`src/rtl/game_pkg.sv`:
```
// +----------------------------------------------------------------------+
// | game_pkg: shared state encoding for the factorization game blocks.   |
// | Revision: 1.0                                                        |
// +----------------------------------------------------------------------+
`default_nettype none

package game_pkg;

    localparam int STATE_W = 4;

    localparam logic [STATE_W-1:0] ST_IDLE   = 4'b0001;
    localparam logic [STATE_W-1:0] ST_READY  = 4'b0010;
    localparam logic [STATE_W-1:0] ST_PLAY   = 4'b0100;
    localparam logic [STATE_W-1:0] ST_RESULT = 4'b1000;

endpackage

`default_nettype wire

```
`src/rtl/dwell_timer.sv`:
```
// +----------------------------------------------------------------------+
// | dwell_timer: counts cycles while running, pulses o_done on the cycle |
// | the count reaches TERMINAL-1. Revision: 1.0                          |
// +----------------------------------------------------------------------+
`default_nettype none

module dwell_timer #(
    parameter int TERMINAL = 1024
) (
    input  logic clk,
    input  logic rst_n,
    input  logic i_clear,
    input  logic i_run,
    output logic o_done
);

    localparam int              CNT_W = (TERMINAL > 1) ? $clog2(TERMINAL) : 1;
    localparam logic [CNT_W-1:0] LAST = CNT_W'(TERMINAL - 1);

    logic [CNT_W-1:0] cnt_q;
    logic [CNT_W-1:0] cnt_d;

    assign o_done = i_run && (cnt_q == LAST);

    // Restart from zero after done so a back-to-back entry sees a fresh count.
    always_comb begin
        cnt_d = cnt_q;
        if (i_clear || o_done) begin
            cnt_d = '0;
        end else if (i_run) begin
            cnt_d = cnt_q + CNT_W'(1);
        end
    end

    always_ff @(posedge clk or negedge rst_n) begin
        if (!rst_n) begin
            cnt_q <= '0;
        end else begin
            cnt_q <= cnt_d;
        end
    end

endmodule

`default_nettype wire

```
`src/rtl/game_state_ctrl.sv`:
```
// +----------------------------------------------------------------------+
// | game_state_ctrl: master sequencer (IDLE/READY/PLAY/RESULT), rounds   |
// | and scores. Optional macro PLAY_TIMEOUT_EN bounds PLAY. Rev: 1.0     |
// +----------------------------------------------------------------------+
`default_nettype none

module game_state_ctrl
    import game_pkg::*;
#(
    parameter int ROUNDS        = 5,
    parameter int RESULT_CYCLES = 1024,
    parameter int PLAY_TIMEOUT  = 65536,
    parameter int SCORE_W       = 4
) (
    input  logic               CLK,
    input  logic               RST,
    input  logic               START,
    input  logic               OK,
    input  logic               OK_2,
    input  logic               WIN_1P,
    input  logic               WIN_2P,
    output logic [STATE_W-1:0] STATE,
    output logic [3:0]         ROUND,
    output logic [SCORE_W-1:0] SCORE_1P,
    output logic [SCORE_W-1:0] SCORE_2P,
    output logic               GAME_OVER,
    output logic               LED
);

    logic [STATE_W-1:0] state_q, state_d;
    logic               start_q;
    logic               ok1_q, ok1_d;
    logic               ok2_q, ok2_d;
    logic [3:0]         round_q, round_d;
    logic [SCORE_W-1:0] score1_q, score1_d;
    logic [SCORE_W-1:0] score2_q, score2_d;
    logic               game_over_q, game_over_d;
    logic               led_q, led_d;

    logic w_start_rise;
    logic w_ready_go;
    logic w_any_win;
    logic w_result_done;
    logic w_play_timeout;
    logic w_last_round;

    assign w_start_rise = START && !start_q;
    // Current-cycle inputs count alongside the sticky flags, giving one-cycle latency.
    assign w_ready_go   = (ok1_q || OK) && (ok2_q || OK_2);
    assign w_any_win    = WIN_1P || WIN_2P;
    assign w_last_round = (round_q >= 4'(ROUNDS));

    dwell_timer #(
        .TERMINAL (RESULT_CYCLES)
    ) u_result_timer (
        .clk     (CLK),
        .rst_n   (RST),
        .i_clear (state_q != ST_RESULT),
        .i_run   (state_q == ST_RESULT),
        .o_done  (w_result_done)
    );

`ifdef PLAY_TIMEOUT_EN
    dwell_timer #(
        .TERMINAL (PLAY_TIMEOUT)
    ) u_play_timer (
        .clk     (CLK),
        .rst_n   (RST),
        .i_clear (state_q != ST_PLAY),
        .i_run   (state_q == ST_PLAY),
        .o_done  (w_play_timeout)
    );
`else
    logic w_unused_play_timeout;
    assign w_unused_play_timeout = ^PLAY_TIMEOUT;
    assign w_play_timeout        = 1'b0;
`endif

    always_ff @(posedge CLK or negedge RST) begin
        if (!RST) begin
            state_q     <= ST_IDLE;
            start_q     <= 1'b1;
            ok1_q       <= 1'b0;
            ok2_q       <= 1'b0;
            round_q     <= 4'd0;
            score1_q    <= '0;
            score2_q    <= '0;
            game_over_q <= 1'b0;
            led_q       <= 1'b0;
        end else begin
            state_q     <= state_d;
            start_q     <= START;
            ok1_q       <= ok1_d;
            ok2_q       <= ok2_d;
            round_q     <= round_d;
            score1_q    <= score1_d;
            score2_q    <= score2_d;
            game_over_q <= game_over_d;
            led_q       <= led_d;
        end
    end

    always_comb begin
        state_d = state_q;
        case (state_q)
            ST_IDLE:   if (w_start_rise) state_d = ST_READY;
            ST_READY:  if (w_ready_go) state_d = ST_PLAY;
            ST_PLAY:   if (w_any_win || w_play_timeout) state_d = ST_RESULT;
            ST_RESULT: if (w_result_done) state_d = w_last_round ? ST_IDLE : ST_READY;
            default:   state_d = ST_IDLE;
        endcase
    end

    // Ready flags are only live inside READY, so they are clear whenever READY is entered.
    always_comb begin
        ok1_d       = 1'b0;
        ok2_d       = 1'b0;
        round_d     = round_q;
        score1_d    = score1_q;
        score2_d    = score2_q;
        game_over_d = game_over_q;
        led_d       = (state_d == ST_RESULT);
        case (state_q)
            ST_IDLE: begin
                if (w_start_rise) begin
                    round_d     = 4'd1;
                    score1_d    = '0;
                    score2_d    = '0;
                    game_over_d = 1'b0;
                end
            end
            ST_READY: begin
                ok1_d = ok1_q || OK;
                ok2_d = ok2_q || OK_2;
            end
            ST_PLAY: begin
                if (WIN_1P && !WIN_2P && (score1_q != {SCORE_W{1'b1}})) begin
                    score1_d = score1_q + SCORE_W'(1);
                end
                if (WIN_2P && !WIN_1P && (score2_q != {SCORE_W{1'b1}})) begin
                    score2_d = score2_q + SCORE_W'(1);
                end
            end
            ST_RESULT: begin
                if (w_result_done) begin
                    if (w_last_round) begin
                        round_d     = 4'd0;
                        game_over_d = 1'b1;
                    end else begin
                        round_d = round_q + 4'd1;
                    end
                end
            end
            default: begin
            end
        endcase
    end

    assign STATE     = state_q;
    assign ROUND     = round_q;
    assign SCORE_1P  = score1_q;
    assign SCORE_2P  = score2_q;
    assign GAME_OVER = game_over_q;
    assign LED       = led_q;

endmodule

`default_nettype wire

```
`config.mk`:
```
export PLATFORM = asap7
export DESIGN_NAME = game_state_ctrl
export DESIGN_NICKNAME = d
export VERILOG_FILES = /design/src/rtl/game_pkg.sv /design/src/rtl/dwell_timer.sv /design/src/rtl/game_state_ctrl.sv
export SDC_FILE = /design/constraint.sdc
export NUM_CORES = 1
export LEC_CHECK = 0
export ABC_CLOCK_PERIOD_IN_PS = 570
export BUFFER_PORTS_ARGS = -buffer_cell BUFx2_ASAP7_75t_R
export CELL_PAD_IN_SITES_DETAIL_PLACEMENT = 0
export CELL_PAD_IN_SITES_GLOBAL_PLACEMENT = 2
export CORE_ASPECT_RATIO = 1.75
export CORE_MARGIN = 1.5
export CORE_UTILIZATION = 36
export CORNER = WC
export CTS_CLUSTER_SIZE = 14
export DETAILED_ROUTE_END_ITERATION = 8
export PLACE_DENSITY_LB_ADDON = 0.1
export SLEW_MARGIN = 20
export SYNTH_ARGS = -nofsm -noshare
export SYNTH_HDL_FRONTEND = slang
export SYNTH_SLANG_ARGS = --single-unit
```
`constraint.sdc`:
```
# times in ps, capacitances in fF
create_clock -name CLK -period 570 [get_ports CLK]
set_input_delay 85.5 -clock CLK [delete_from_list [all_inputs] [get_ports CLK]]
set_output_delay 85.5 -clock CLK [all_outputs]
set_load 1 [all_outputs]
```
======== Yosys cells after proc, flatten, opt, wreduce, memory -nomap -nowiden ========
Cells that the tools add are included.
storage, ports and cells
  output and inout port bits .............. 18
  register bits ........................... 31
cells by class
  equality and inequality tests ........... 14
  add/sub/neg operators ................... 4
  $lt $le $gt $ge ......................... 1
  multiplexer cells ....................... 23
  reductions and logical operators ........ 21
operators with widths
  operator                 number
  $mux W4                  10
  $pmux W4 S2              3
  $mux W10                 2
  $pmux W4 S4              1
  $add A4 B1 Y4 const B    3
  $ne A4 B4 Y1 const B     3
  $add A10 B1 Y10 const B  1
  $eq A10 B10 Y1 const B   1
  $ne A2 B2 Y1 const B     5
  $reduce_and A3 Y1        3
  $eq A4 B4 Y1 const B     2
  $logic_and A1 B1 Y1      7
  $reduce_bool A2 Y1       3
  $mux W1                  5
  $eq A4 B1 Y1 const B     1
  $eq A4 B2 Y1 const B     1
  $eq A4 B3 Y1 const B     1
  $ge A4 B3 Y1 const B     1
  $logic_or A1 B1 Y1       4
  $reduce_and A4 Y1        1
  $logic_not A1 Y1         3
  $mux W2                  1
  $pmux W1 S2              1

======== Longest topological paths before layout ========
Gate-level depths: netlist of the first run.
  depth after elaboration ................. 5
  gate-level depth with buffers ........... 5
  gate-level depth less buffers ........... 4

======== By module ========
A second synthesis of the first run with hierarchy kept.
second synthesis, totals
  cells, all modules ...................... 168
  area, all modules ....................... 23.867 um^2
modules (own cells, without submodules)
  module           area an instance (um^2)  instances  cells each
  game_state_ctrl  15.892                   1          117
  dwell_timer      7.975                    1          51

======== Worst setup path before layout of the first run ========
OpenSTA, ideal clock, no wires.
  kind .................................... register -> register
  start point ............................. reg u_result_timer.cnt_q[0]
  end point ............................... reg round_q[2], in the netlist ROUND[2]
  cell stages (with the launch flop) ...... 6
  buffers on the path ..................... 1
  data required time ...................... 531.7 ps
  setup slack ............................. 149.6 ps
  setup time .............................. 38.3 ps
  arrival time ............................ 382.1 ps
  cells stage by stage .................... DFFASRHQNx1 OR5x1 BUFx6f OR3x2 OR5x1 AOI21x1
on the way
  longest elaborated chain between the ends .. 4
ends and longest elaborated chain
  item                                RTL line               text
  start: declaration                  dwell_timer.sv:20      logic [CNT_W-1:0] cnt_q;
  start signal: assignment            dwell_timer.sv:39      cnt_q <= cnt_d;
  $eq A10 B10 Y1                      dwell_timer.sv:23      assign o_done = i_run && (cnt_q == LAST);
  $logic_and A1 B1 Y1                 dwell_timer.sv:23
  $ne A2 B2 Y1 (no source line)       n/a
  $reduce_and A3 Y1 (no source line)  n/a
  end signal: assignment              game_state_ctrl.sv:95  round_q <= round_d;
  end: declaration                    game_state_ctrl.sv:34  logic [3:0] round_q, round_d;
Every way passes these cells.
A chain may end at the register's enable or synchronous reset.

======== Worst setup path in the final report of the first run ========
Same ends and word-level chain as after synthesis.

==> results by group, run 1 <==
Run status
  • Outcome: finished clean

Detailed routing
  • Routed WL per cell: 1.74 um
  • Antenna-violating nets left: 0
  • M4 Wirelength: 29 um
  • WL final: 486 um
  • DRC: 0
  • M3 WL post-DR: 275 um
  • Vias per cell: 5.65
  • Starting DRT DRC Count: 39
  • M2 wire length: 156 um
  • Vias: 1,583
  • DRT Pass-1 Iters: 2

Min path
  • Hold Path Depth: 2
  • Hold Path Class: input pin to flip-flop

Cells and area
  • Multi-input gate area: 9.64 sq um
  • Most frequent cells in the layout: 29 x DFFASRHQNx1, 29 x TIEHIx1, 29 x BUFx2
  • Ant diodes: 0
  • Fraction of layout cells with a size suffix above 1: 0.270
  • Nets: 210
  • Final Util: 0.456
  • Post-Layout Cell Count: 280
  • # fillers: 334
  • Area Growth Syn to Fin: 24.4%
  • FF+latch area: 11.0 sq um

CTS
  • H-tree depth: 2
  • Worst-path clk slew: 42 ps
  • CTS tree: built
  • Sink Count: 29
  • Num CTS Buffers: 5
  • Root Buffer: BUFx2
  • CTS max path bufs: 2
  • Post-CTS Setup Bufs: 0
  • Worst-Skew Late Latency: 77 ps

Timing
  • Max-slew violation count: 0
  • Period minus WS final: 455 ps
  • Worst slew pin tran: 202 ps
  • Hold Violations, Final: 0
  • Worst Skew: 9.23 ps
  • Max-slew headroom: 0.368
  • Final Cycle Share: 0.798
  • RSZ-0062 raised after global routing: no
  • Post-Route Setup TNS: 0 ps
  • F_max: 2200 MHz
  • Setup Viol. Count Final: 0

Floorplan
  • I/O pin cnt: 25
  • Core ar.: 60.9 sq um
  • Initial Util: 0.367
  • Die X: 8.96 um
  • Die area: 120 sq um
  • Row count: 38
  • Die height: 13.4 um

Synth
  • Ys async rst share: 1.00
  • Mean Syn Cell Area: 0.147 sq um
  • Netlist cell types: 34
  • Ys flop type: DFFASRHQNx1
  • Syn Inst Count: 152
  • Mapped Area: 22.4 sq um
  • Yosys reg bits: 29
  • YS warnings: 1
  • Register area share after synthesis: 0.492

Setup path
  • CP Data Arrival Time: 500 ps
  • Crit Path Max Fanout: 8
  • Reg-to-reg slack, setup: 115 ps
  • Critical Path Sink Type: flip-flop
  • Crit path kind: flip-flop to flip-flop
  • Worst-case reg-to-reg path depth: 4
  • Req. time, crit path: 615 ps
  • Crit start category: flip-flop

Placement
  • DP HPWL: 375 um
  • Port Buffer Count: 23
  • Placed cells: 271
  • Gpl congestion: 0.519

Global route
  • Vias in the first global route: 1,566
  • Largest net degree at the start of global routing: 30
  • GRT Total Usage: 0.0531
  • First-pass GRT wire length: 776 um
  • Gr ovfl total: 0

Power and ir drop
  • Leakage: 272 nW
  • Maximum VDD drop: 0.000697 V
  • Pwr/cell area: 2660 mW/mm^2

Run
  • Max-cap violations: 0
state kept, by name, summed over array words and instances (netlist names):
signal                flops
SCORE_1P                  4
u_result_timer.cnt_q     10
STATE                     4
ok1_q                     1
ok2_q                     1
ROUND                     3
start_q                   1
SCORE_2P                  4
GAME_OVER                 1
metal layers:
metal	track usage	part of all wire
M4	0.0201	0.060
M3	0.122	0.57
M2	0.0881	0.32
M6	0	0
M5	0.0266	0.049
M7	0	0
worst max-delay path, cell delays in order (launching register included):
cell	delay (ps)
DFFASRHQNx1	123
OR5x1	116
OR3x2	85
OR5x1	80
AOI21x1	20
synthesized netlist by cell type (4+ instances only):
cell	number	area, sq um
OR2x2	4	0.350
OAI21x1	4	0.467
NAND2x1	10	0.875
BUFx2	7	0.510
OR4x1	5	0.510
AO21x1	6	0.525
OR3x1	5	0.437
DFFASRHQNx1	29	11.0
OA21x2	4	0.408
INVx1	21	0.919
AND3x1	15	1.31
AND2x2	6	0.525
OR5x1	5	0.583
cell type report:
cell class / instances / area share
tie: 30 / 0.0472
sequential: 29 / 0.395
multi-input combinational: 91 / 0.347
tap: 76 / 0.0797
inverter: 22 / 0.0351
timing repair buffer: 24 / 0.0629
clock buffer: 8 / 0.0330
per-stage QoR:
step                      power, mW  worst slack (ps)  hold slack [ps]  cell area (sq um)
final                        0.0738               115             33.7               27.8
after floorplan              0.0340               150             42.7               23.6
after global routing         0.0773               103             24.8               27.8
after CTS                    0.0748               115             3.13               27.7
after global placement       0.0366               123             90.6               26.8
after detailed placement     0.0366               116             92.9               26.8
cells by family (layout without fill, tap and decap cells):
kind of cell    Yosys count  count (layout)  synth area share
simple gates             61              61             0.259
compound gates           28              28             0.158
other cells               2              30           0.00391
xor+xnor                  2               2            0.0144
buf+inv                  30              54            0.0731
flops                    29              29             0.492
where the power goes:
part / switching, mW / internal (mW)
Combinational: 0.00469 / 0.00230
Clock: 0.0161 / 0.0219
Sequential: 0.000842 / 0.0277
Total: 0.0216 / 0.0519
path summary, 6_finish.rpt:
kind / endpoint / start
worst max-delay path: ROUND[2]$_DFFE_PN0P_ / u_result_timer.cnt_q[0]$_DFF_PN0_
worst min-delay path: start_q$_DFF_PN1_ / START
worst max register to register: ROUND[2]$_DFFE_PN0P_ / u_result_timer.cnt_q[0]$_DFF_PN0_
worst min register to register: GAME_OVER$_DFFE_PN0P_ / GAME_OVER$_DFFE_PN0P_
max in group asynchronous: STATE[0]$_DFF_PN1_ / RST
min in group asynchronous: ok2_q$_DFF_PN0_ / RST
what timing repair did:
action | 4_1_cts | 5_1_grt
hold endpoints to repair | 0 | 1
resized for setup | 0 | 0
hold buffers | 0 | 1
No activity file was read; power rests on OpenSTA's default activity.
==> run 2, diff against run 1 <==
ABC_AREA = 1   (was not set)
ABC_CLOCK_PERIOD_IN_PS = 420   (was 570)
clock period = 420 ps   (was 570 ps; I/O delays follow)
==> run 2 against run 1 <==
  * Critical path type unchanged
  * Critical path depth increased by 1
  * Largest cell class is now multi-input combinational cells
  * Non-clock buffer count up 4
  * Register-to-register slack got worse by 71 ps
  * Flip-flop and latch count stayed put
  * Synthesized cell count is 19% higher
  * Combinational power increased by 95%
  * Count of clock-buffer cells in the layout is the same
==> results by group, run 2 <==
Cells and area
  • Area Growth Syn to Fin: 24.8%
  • Largest Register: u_result_timer.cnt_q
  • Most frequent cells in the layout: 31 x BUFx2, 29 x DFFASRHQNx1, 29 x TIEHIx1
  • Ant diodes: 0 (unchanged)
  • Most common cell after layout, fill and taps aside: BUFx2
  • Nets: 249 (+19%)
  • Multi-input gate area: 12.1 sq um (+25%)
  • Fraction of layout cells with a size suffix above 1: 0.305 (+0.0349)
  • Max reg flops: 10 (unchanged)
  • FF+latch area: 11.0 sq um (unchanged)
  • # fillers: 388 (+16%)

Synth
  • Yosys reg bits: 29 (unchanged)
  • Ys async rst share: 1.00 (unchanged)
  • Synth top area share: 0.441 (-0.0509)
  • Ys flop type: DFFASRHQNx1
  • Synth top cells by count: 29 x DFFASRHQNx1, 26 x INVx1, 21 x NAND2x1, 20 x NOR2x1
  • Largest family of logic cells by synthesized area: simple AND/OR/NAND/NOR gates
  • Compound-Gate Fraction of Synth Area: 0.160 (+0.00237)
  • Area contributors post-synth: DFFASRHQNx1 44%, NAND2x1 7.4%, NOR2x1 7.0%, AOI21x1 6.1%, OAI21x1 6.1%
  • Xor/xnor share of the synthesized area: 0.0322 (+0.0178)
  • Count leader, synth: DFFASRHQNx1
  • Syn Inst Count: 181 (+19%)
  • Post-synth top area cell: DFFASRHQNx1
  • Netlist cell types: 26 (-24%)
  • Mapped Area: 24.9 sq um (+12%)
  • Register area share after synthesis: 0.441 (-0.0509)
  • Simple-Gate Fraction of Synth Area: 0.292 (+0.0334)
  • YS warnings: 1 (unchanged)
  • Mean Syn Cell Area: 0.138 sq um (-6.3%)
  • Synthesized-area fraction occupied by adder cells: 0 (unchanged)

Timing
  • Hold WS: 14.5 ps (-19.2 ps)
  • Final Cycle Share: 0.896 (+0.0978)
  • Hold Violations, Final: 0 (unchanged)
  • Setup Viol. Count Final: 0 (unchanged)
  • Max-slew headroom: 0.600 (+0.232)
  • Max-slew violation count: 0 (unchanged)
  • Period minus WS final: 376 ps (-78.7 ps)
  • Worst slew pin tran: 128 ps (-74.2 ps)
  • Worst Skew: 4.44 ps (-4.79 ps)
  • RSZ-0062 raised after global routing: no
  • Post-Route Setup TNS: 0 ps (unchanged)
  • F_max: 2660 MHz (+21%)

Min path
  • Hold Startpoint: START
  • Hold Path End: start_q$_DFF_PN1_
  • Hold Path Depth: 2 (unchanged)
  • Hold Path Class: input pin to flip-flop

Detailed routing
  • DRC: 0 (unchanged)
  • M2 wire length: 161 um (+3.2%)
  • Routed WL per cell: 1.48 um (-15%)
  • Vias: 1,625 (+2.7%)
  • Starting DRT DRC Count: 8 (-79%)
  • M3 WL post-DR: 276 um (+0.36%)
  • WL final: 479 um (-1.4%)
  • Vias per cell: 5.03 (-11%)
  • Antenna-violating nets left: 0 (unchanged)
  • M4 Wirelength: 21 um (-28%)
  • DRT Pass-1 Iters: 3 (+1)

Run status
  • Outcome: finished clean

CTS
  • H-tree depth: 2 (unchanged)
  • Worst-path clk slew: 29 ps (-13 ps)
  • Post-CTS Setup Bufs: 0 (unchanged)
  • Root Buffer: BUFx4
  • CTS max path bufs: 2 (unchanged)
  • CTS tree: built
  • Post-CTS sizing: 0 (unchanged)
  • Num CTS Buffers: 5 (unchanged)
  • Worst-Skew Late Latency: 77 ps (about the same)
  • Sink Count: 29 (unchanged)

Setup path
  • R2r startpoint: STATE[2]$_DFF_PN0_
  • Crit path kind: flip-flop to flip-flop
  • Req. time, crit path: 465 ps (-150 ps)
  • CP Data Arrival Time: 421 ps (-79 ps)
  • Crit start category: flip-flop
  • Critical Path Sink Type: flip-flop
  • Reg2reg end: SCORE_1P[1]$_DFFE_PN0P_
  • Reg-to-reg slack, setup: 44 ps (-71 ps)
  • Worst-case reg-to-reg path depth: 5 (+1)
  • Crit Path Max Fanout: 7 (-1)

Floorplan
  • Initial Util: 0.369 (+0.00179)
  • Row count: 40 (+5.3%)
  • Die X: 9.29 um (+3.7%)
  • I/O pin cnt: 25 (unchanged)
  • Die area: 130 sq um (+8.3%)
  • Die height: 14.0 um (+4.4%)
  • Core ar.: 67.7 sq um (+11%)

Global route
  • First-pass GRT wire length: 791 um (+1.9%)
  • Vias in the first global route: 1,696 (+8.3%)
  • M2 Use GR: 0.0817 (-0.00643)
  • GR M3 Demand/Resource: 0.116 (-0.00542)
  • GRT Total Usage: 0.0488 (-0.00428)
  • GR peak layer: M3
  • Largest net degree at the start of global routing: 18 (-40%)
  • Global Route M4 Usage: 0.0158 (-0.00431)
  • Gr ovfl total: 0 (unchanged)

Power and ir drop
  • Leakage: 325 nW (+19%)
  • Pwr/cell area: 3090 mW/mm^2 (+17%)
  • Maximum VDD drop: 0.000991 V (+42%)
  • Total Power: 0.0963 mW (+30%)

Run
  • Max-cap violations: 0 (unchanged)

Placement
  • Gpl congestion: 0.497 (-4.3%)
  • DP HPWL: 396 um (+5.5%)
  • Port Buffer Count: 23 (unchanged)
## run 2: kinds of logic (layout without fill, tap and decap cells)
family	after synthesis	in the layout
DFF	29	29
other	2	30
AOI/OAI and AO/OA	35	35
xor gates and xnor gates	5	5
buffers and inverters	35	69
and+or+nand+nor	75	75
## run 2: per-layer routing
metal | vias up | part of all wire
M3 | 46 | 0.58
M2 | 912 | 0.34
M1 | 649 | -
M7 | - | 0
M4 | 18 | 0.044
M6 | 0 | 0
M5 | 0 | 0.042
## run 2: worst max path at each step
stage,startpoint,end,cells past startpoint
floorplan,STATE[3]$_DFF_PN0_,SCORE_2P[0]$_DFFE_PN0P_,7
global placement,STATE[2]$_DFF_PN0_,SCORE_1P[1]$_DFFE_PN0P_,5
detailed placement,STATE[3]$_DFF_PN0_,SCORE_2P[0]$_DFFE_PN0P_,7
CTS,STATE[2]$_DFF_PN0_,SCORE_1P[1]$_DFFE_PN0P_,5
global route,STATE[2]$_DFF_PN0_,SCORE_1P[1]$_DFFE_PN0P_,5
finish,STATE[2]$_DFF_PN0_,SCORE_1P[1]$_DFFE_PN0P_,5
## run 2: timing repair
item	in CTS	in global routing
hold buffers	2	0
endpoints found under the setup margin	0	0
hold endpoints to repair	15	0
## run 2: area by class of cell
class,instances,share of cell area
timing repair buffer,28,0.0656
tap,80,0.0750
tie,30,0.0422
sequential,29,0.353
multi-input combinational,115,0.388
clock buffer,8,0.0234
inverter,33,0.0520
## run 2: power breakdown
group / leakage (nW) / switching, mW / internal [mW]
logic: 258 / 0.00906 / 0.00463
clock network: 11.1 / 0.0213 / 0.0221
registers: 55.4 / 0.000628 / 0.0382
total: 325 / 0.0310 / 0.0650
## run 2: worst max-delay path: stages, from the launching register on
cell and delay [ps]:
DFFASRHQNx1 125, NAND2x1 49, NOR3x1 41, AND2x2 58, OR2x2 48, OAI21x1 20
## run 2: stage by stage
stage / utilization / cell area [sq um] / worst slack, ps / std cells
2_1_floorplan: - / 26.2 / 67.1 / 209
3_3_place_gp: 0.447 / 30.2 / 51.8 / 313
3_5_place_dp: 0.447 / 30.2 / 44.5 / 313
4_1_cts: 0.460 / 31.1 / 41.5 / 323
5_1_grt: 0.460 / 31.1 / 32.0 / 323
6_report: 0.460 / 31.1 / 43.6 / 323
==> run 3, diff against run 2 <==
PLACE_DENSITY = 0.81   (was not set)
PLACE_DENSITY_LB_ADDON = not set   (was 0.1)
==> run 3 against run 2 <==
  * Sequential power barely moved
  * Register-to-register slack improved by 7 ps
  * Cell count did not move
  * Worst setup slack improved by 6.7 ps
  * Non-clock buffer count did not move
  * Clock power rose by 36%
  * Die area did not move
  * Hold slack got worse by 2.2 ps
==> results by group, run 3 (synthesis results as in run 2) <==
Run status
  • Outcome: finished clean

CTS
  • CTS tree: built
  • CTS max path bufs: 2 (unchanged)
  • H-tree depth: 2 (unchanged)
  • Post-CTS Setup Bufs: 0 (unchanged)
  • Worst-Skew Late Latency: 79 ps (about the same)
  • Root Buffer: BUFx4
  • Num CTS Buffers: 5 (unchanged)
  • Sink Count: 29 (unchanged)
  • Worst-path clk slew: 28 ps (about the same)

Floorplan
  • Initial Util: 0.369 (unchanged)
  • Die X: 9.29 um (unchanged)
  • Row count: 40 (unchanged)
  • I/O pin cnt: 25 (unchanged)
  • Die height: 14.0 um (unchanged)
  • Core ar.: 67.7 sq um (unchanged)
  • Die area: 130 sq um (unchanged)

Power and ir drop
  • P_int: 0.0798 mW (+23%)
  • Leakage: 333 nW (+2.5%)
  • Clk pwr share: 0.528 (+0.077)
  • Sw frac: 0.283 (-0.0391)
  • Net Switching: 0.0315 mW (+1.9%)
  • Reg power frac: 0.348 (-0.056)
  • Comb pwr share: 0.124 (-0.021)
  • Pwr/cell area: 3550 mW/mm^2 (+15%)
  • Maximum VDD drop: 0.00122 V (+24%)

Setup path
  • Crit Path Max Fanout: 7 (unchanged)
  • CP Data Arrival Time: 420 ps (about the same)
  • Reg2reg end: SCORE_2P[0]$_DFFE_PN0P_
  • Crit start category: flip-flop
  • Reg-to-reg slack, setup: 50 ps (+7 ps)
  • Worst-case reg-to-reg path depth: 7 (+2)
  • R2r startpoint: STATE[3]$_DFF_PN0_
  • Crit path kind: flip-flop to flip-flop
  • Critical Path Sink Type: flip-flop
  • Req. time, crit path: 471 ps (+6 ps)

Timing
  • RSZ-0062 raised after global routing: no
  • Post-Route Setup TNS: 0 ps (unchanged)
  • Worst Skew: 4.93 ps (+0.488 ps)
  • F_max: 2700 MHz (+1.8%)
  • Max-slew violation count: 0 (unchanged)
  • Period minus WS final: 370 ps (-6.67 ps)
  • Final Cycle Share: 0.880 (-0.0159)
  • Max-slew headroom: 0.601 (+0.00161)
  • Hold Violations, Final: 0 (unchanged)
  • Worst slew pin tran: 128 ps (-0.514 ps)
  • Setup Viol. Count Final: 0 (unchanged)

Min path
  • Hold Path End: start_q$_DFF_PN1_
  • Hold Path Class: input pin to flip-flop
  • Hold Path Depth: 2 (unchanged)
  • Hold Startpoint: START

Cells and area
  • Nets: 249 (unchanged)
  • Largest Register: u_result_timer.cnt_q
  • Area Growth Syn to Fin: 26.1%
  • Fraction of layout cells with a size suffix above 1: 0.305 (unchanged)
  • Most frequent cells in the layout: 29 x DFFASRHQNx1, 29 x TIEHIx1, 28 x BUFx2
  • Max reg flops: 10 (unchanged)
  • Ant diodes: 0 (unchanged)
  • # fillers: 390 (+0.52%)
  • Final Util: 0.465 (+0.00496)
  • Final Instance Area: 31.4 sq um (+1.1%)

Placement
  • Gpl congestion: 0.512 (+3.1%)
  • Port Buffer Count: 23 (unchanged)
  • DP Area: 30.2 sq um (unchanged)
  • DP HPWL: 378 um (-4.5%)

Global route
  • Vias in the first global route: 1,644 (-3.1%)
  • Largest net degree at the start of global routing: 19 (+1)
  • M2 Use GR: 0.0799 (-0.00183)
  • First-pass GRT wire length: 762 um (-3.7%)
  • GR peak layer: M3
  • Global Route M4 Usage: 0.0186 (+0.00279)
  • Gr ovfl total: 0 (unchanged)
  • GR M3 Demand/Resource: 0.110 (-0.00657)
  • GRT Total Usage: 0.0477 (-0.00104)

Detailed routing
  • Antenna-violating nets left: 0 (unchanged)
  • DRC: 0 (unchanged)
  • DRT Pass-1 Iters: 3 (unchanged)
  • Vias: 1,602 (-1.4%)
  • WL final: 457 um (-4.6%)
  • Starting DRT DRC Count: 9 (+1)
  • Routed WL per cell: 1.41 um (-4.6%)
  • Vias per cell: 4.96 (-1.4%)

Run
  • Max-cap violations: 0 (unchanged)
==> run 3: layout make-up <==
class                           instances  area [sq um]  area share
Inverter                               33          1.62      0.0515
Timing Repair Buffer                   28          2.04      0.0649
Tap cell                               80          2.33      0.0742
Sequential cell                        29          11.0       0.350
Multi-Input combinational cell        115          12.1       0.384
Clock buffer                            8          1.06      0.0338
Tie cell                               30          1.31      0.0417
==> run 3: what timing repair did <==
action / 4_1_cts / 5_1_grt
endpoints found under the hold margin: 14 / 0
gates resized for setup: 0 / 0
hold buffers: 2 / 0
==> run 3: metrics by stage <==
| step | hold slack (ps) | setup WS (ps) | cells | power (mW) |
|---|---|---|---|---|
| 6_report | 12.4 | 50.3 | 323 | 0.112 |
| 5_1_grt | 7.38 | 33.1 | 323 | 0.117 |
| 4_1_cts | 10.9 | 46.7 | 323 | 0.113 |
| 3_5_place_dp | 72.3 | 46.8 | 313 | 0.0537 |
| 3_3_place_gp | 72.4 | 53.9 | 313 | 0.0537 |
| 2_1_floorplan | 20.2 | 67.1 | 209 | 0.0493 |
==> run 3: layer usage <==
metal | part of all wire | routed length [um]
M7 | 0 | 0
M6 | 0 | 0
M5 | 0.046 | 21
M4 | 0.042 | 19
M3 | 0.58 | 267
M2 | 0.32 | 148
==> run 3: worst max path at each step <==
stage	slack (ps)	depth (start not counted)	startpoint	endpoint
4_1_cts	47	7	STATE[3]$_DFF_PN0_	SCORE_2P[0]$_DFFE_PN0P_
6_report	50	7	STATE[3]$_DFF_PN0_	SCORE_2P[0]$_DFFE_PN0P_
5_1_grt	33	7	STATE[3]$_DFF_PN0_	SCORE_2P[0]$_DFFE_PN0P_
2_1_floorplan	67	7	STATE[3]$_DFF_PN0_	SCORE_2P[0]$_DFFE_PN0P_
3_3_place_gp	54	7	STATE[3]$_DFF_PN0_	SCORE_2P[0]$_DFFE_PN0P_
3_5_place_dp	47	7	STATE[3]$_DFF_PN0_	SCORE_2P[0]$_DFFE_PN0P_
==> run 3: power groups by stage <==
| stage | Combinational, mW | Clock [mW] | Sequential, mW |
|---|---|---|---|
| after floorplan | 0.00923 | 0 | 0.0400 |
| after global placement | 0.0138 | 0 | 0.0399 |
| after detailed placement | 0.0138 | 0 | 0.0399 |
| after CTS | 0.0141 | 0.0601 | 0.0389 |
| after global routing | 0.0149 | 0.0632 | 0.0389 |
| final | 0.0138 | 0.0590 | 0.0389 |
==> run 3: worst max-delay path, stage by stage (launching register included) <==
cell and delay, ps:
DFFASRHQNx1 121, INVx4 25, NOR2x2 22, NAND2x2 50
INVx3 23, AOI21x1 43, NOR2x2 34, AOI21x1 21
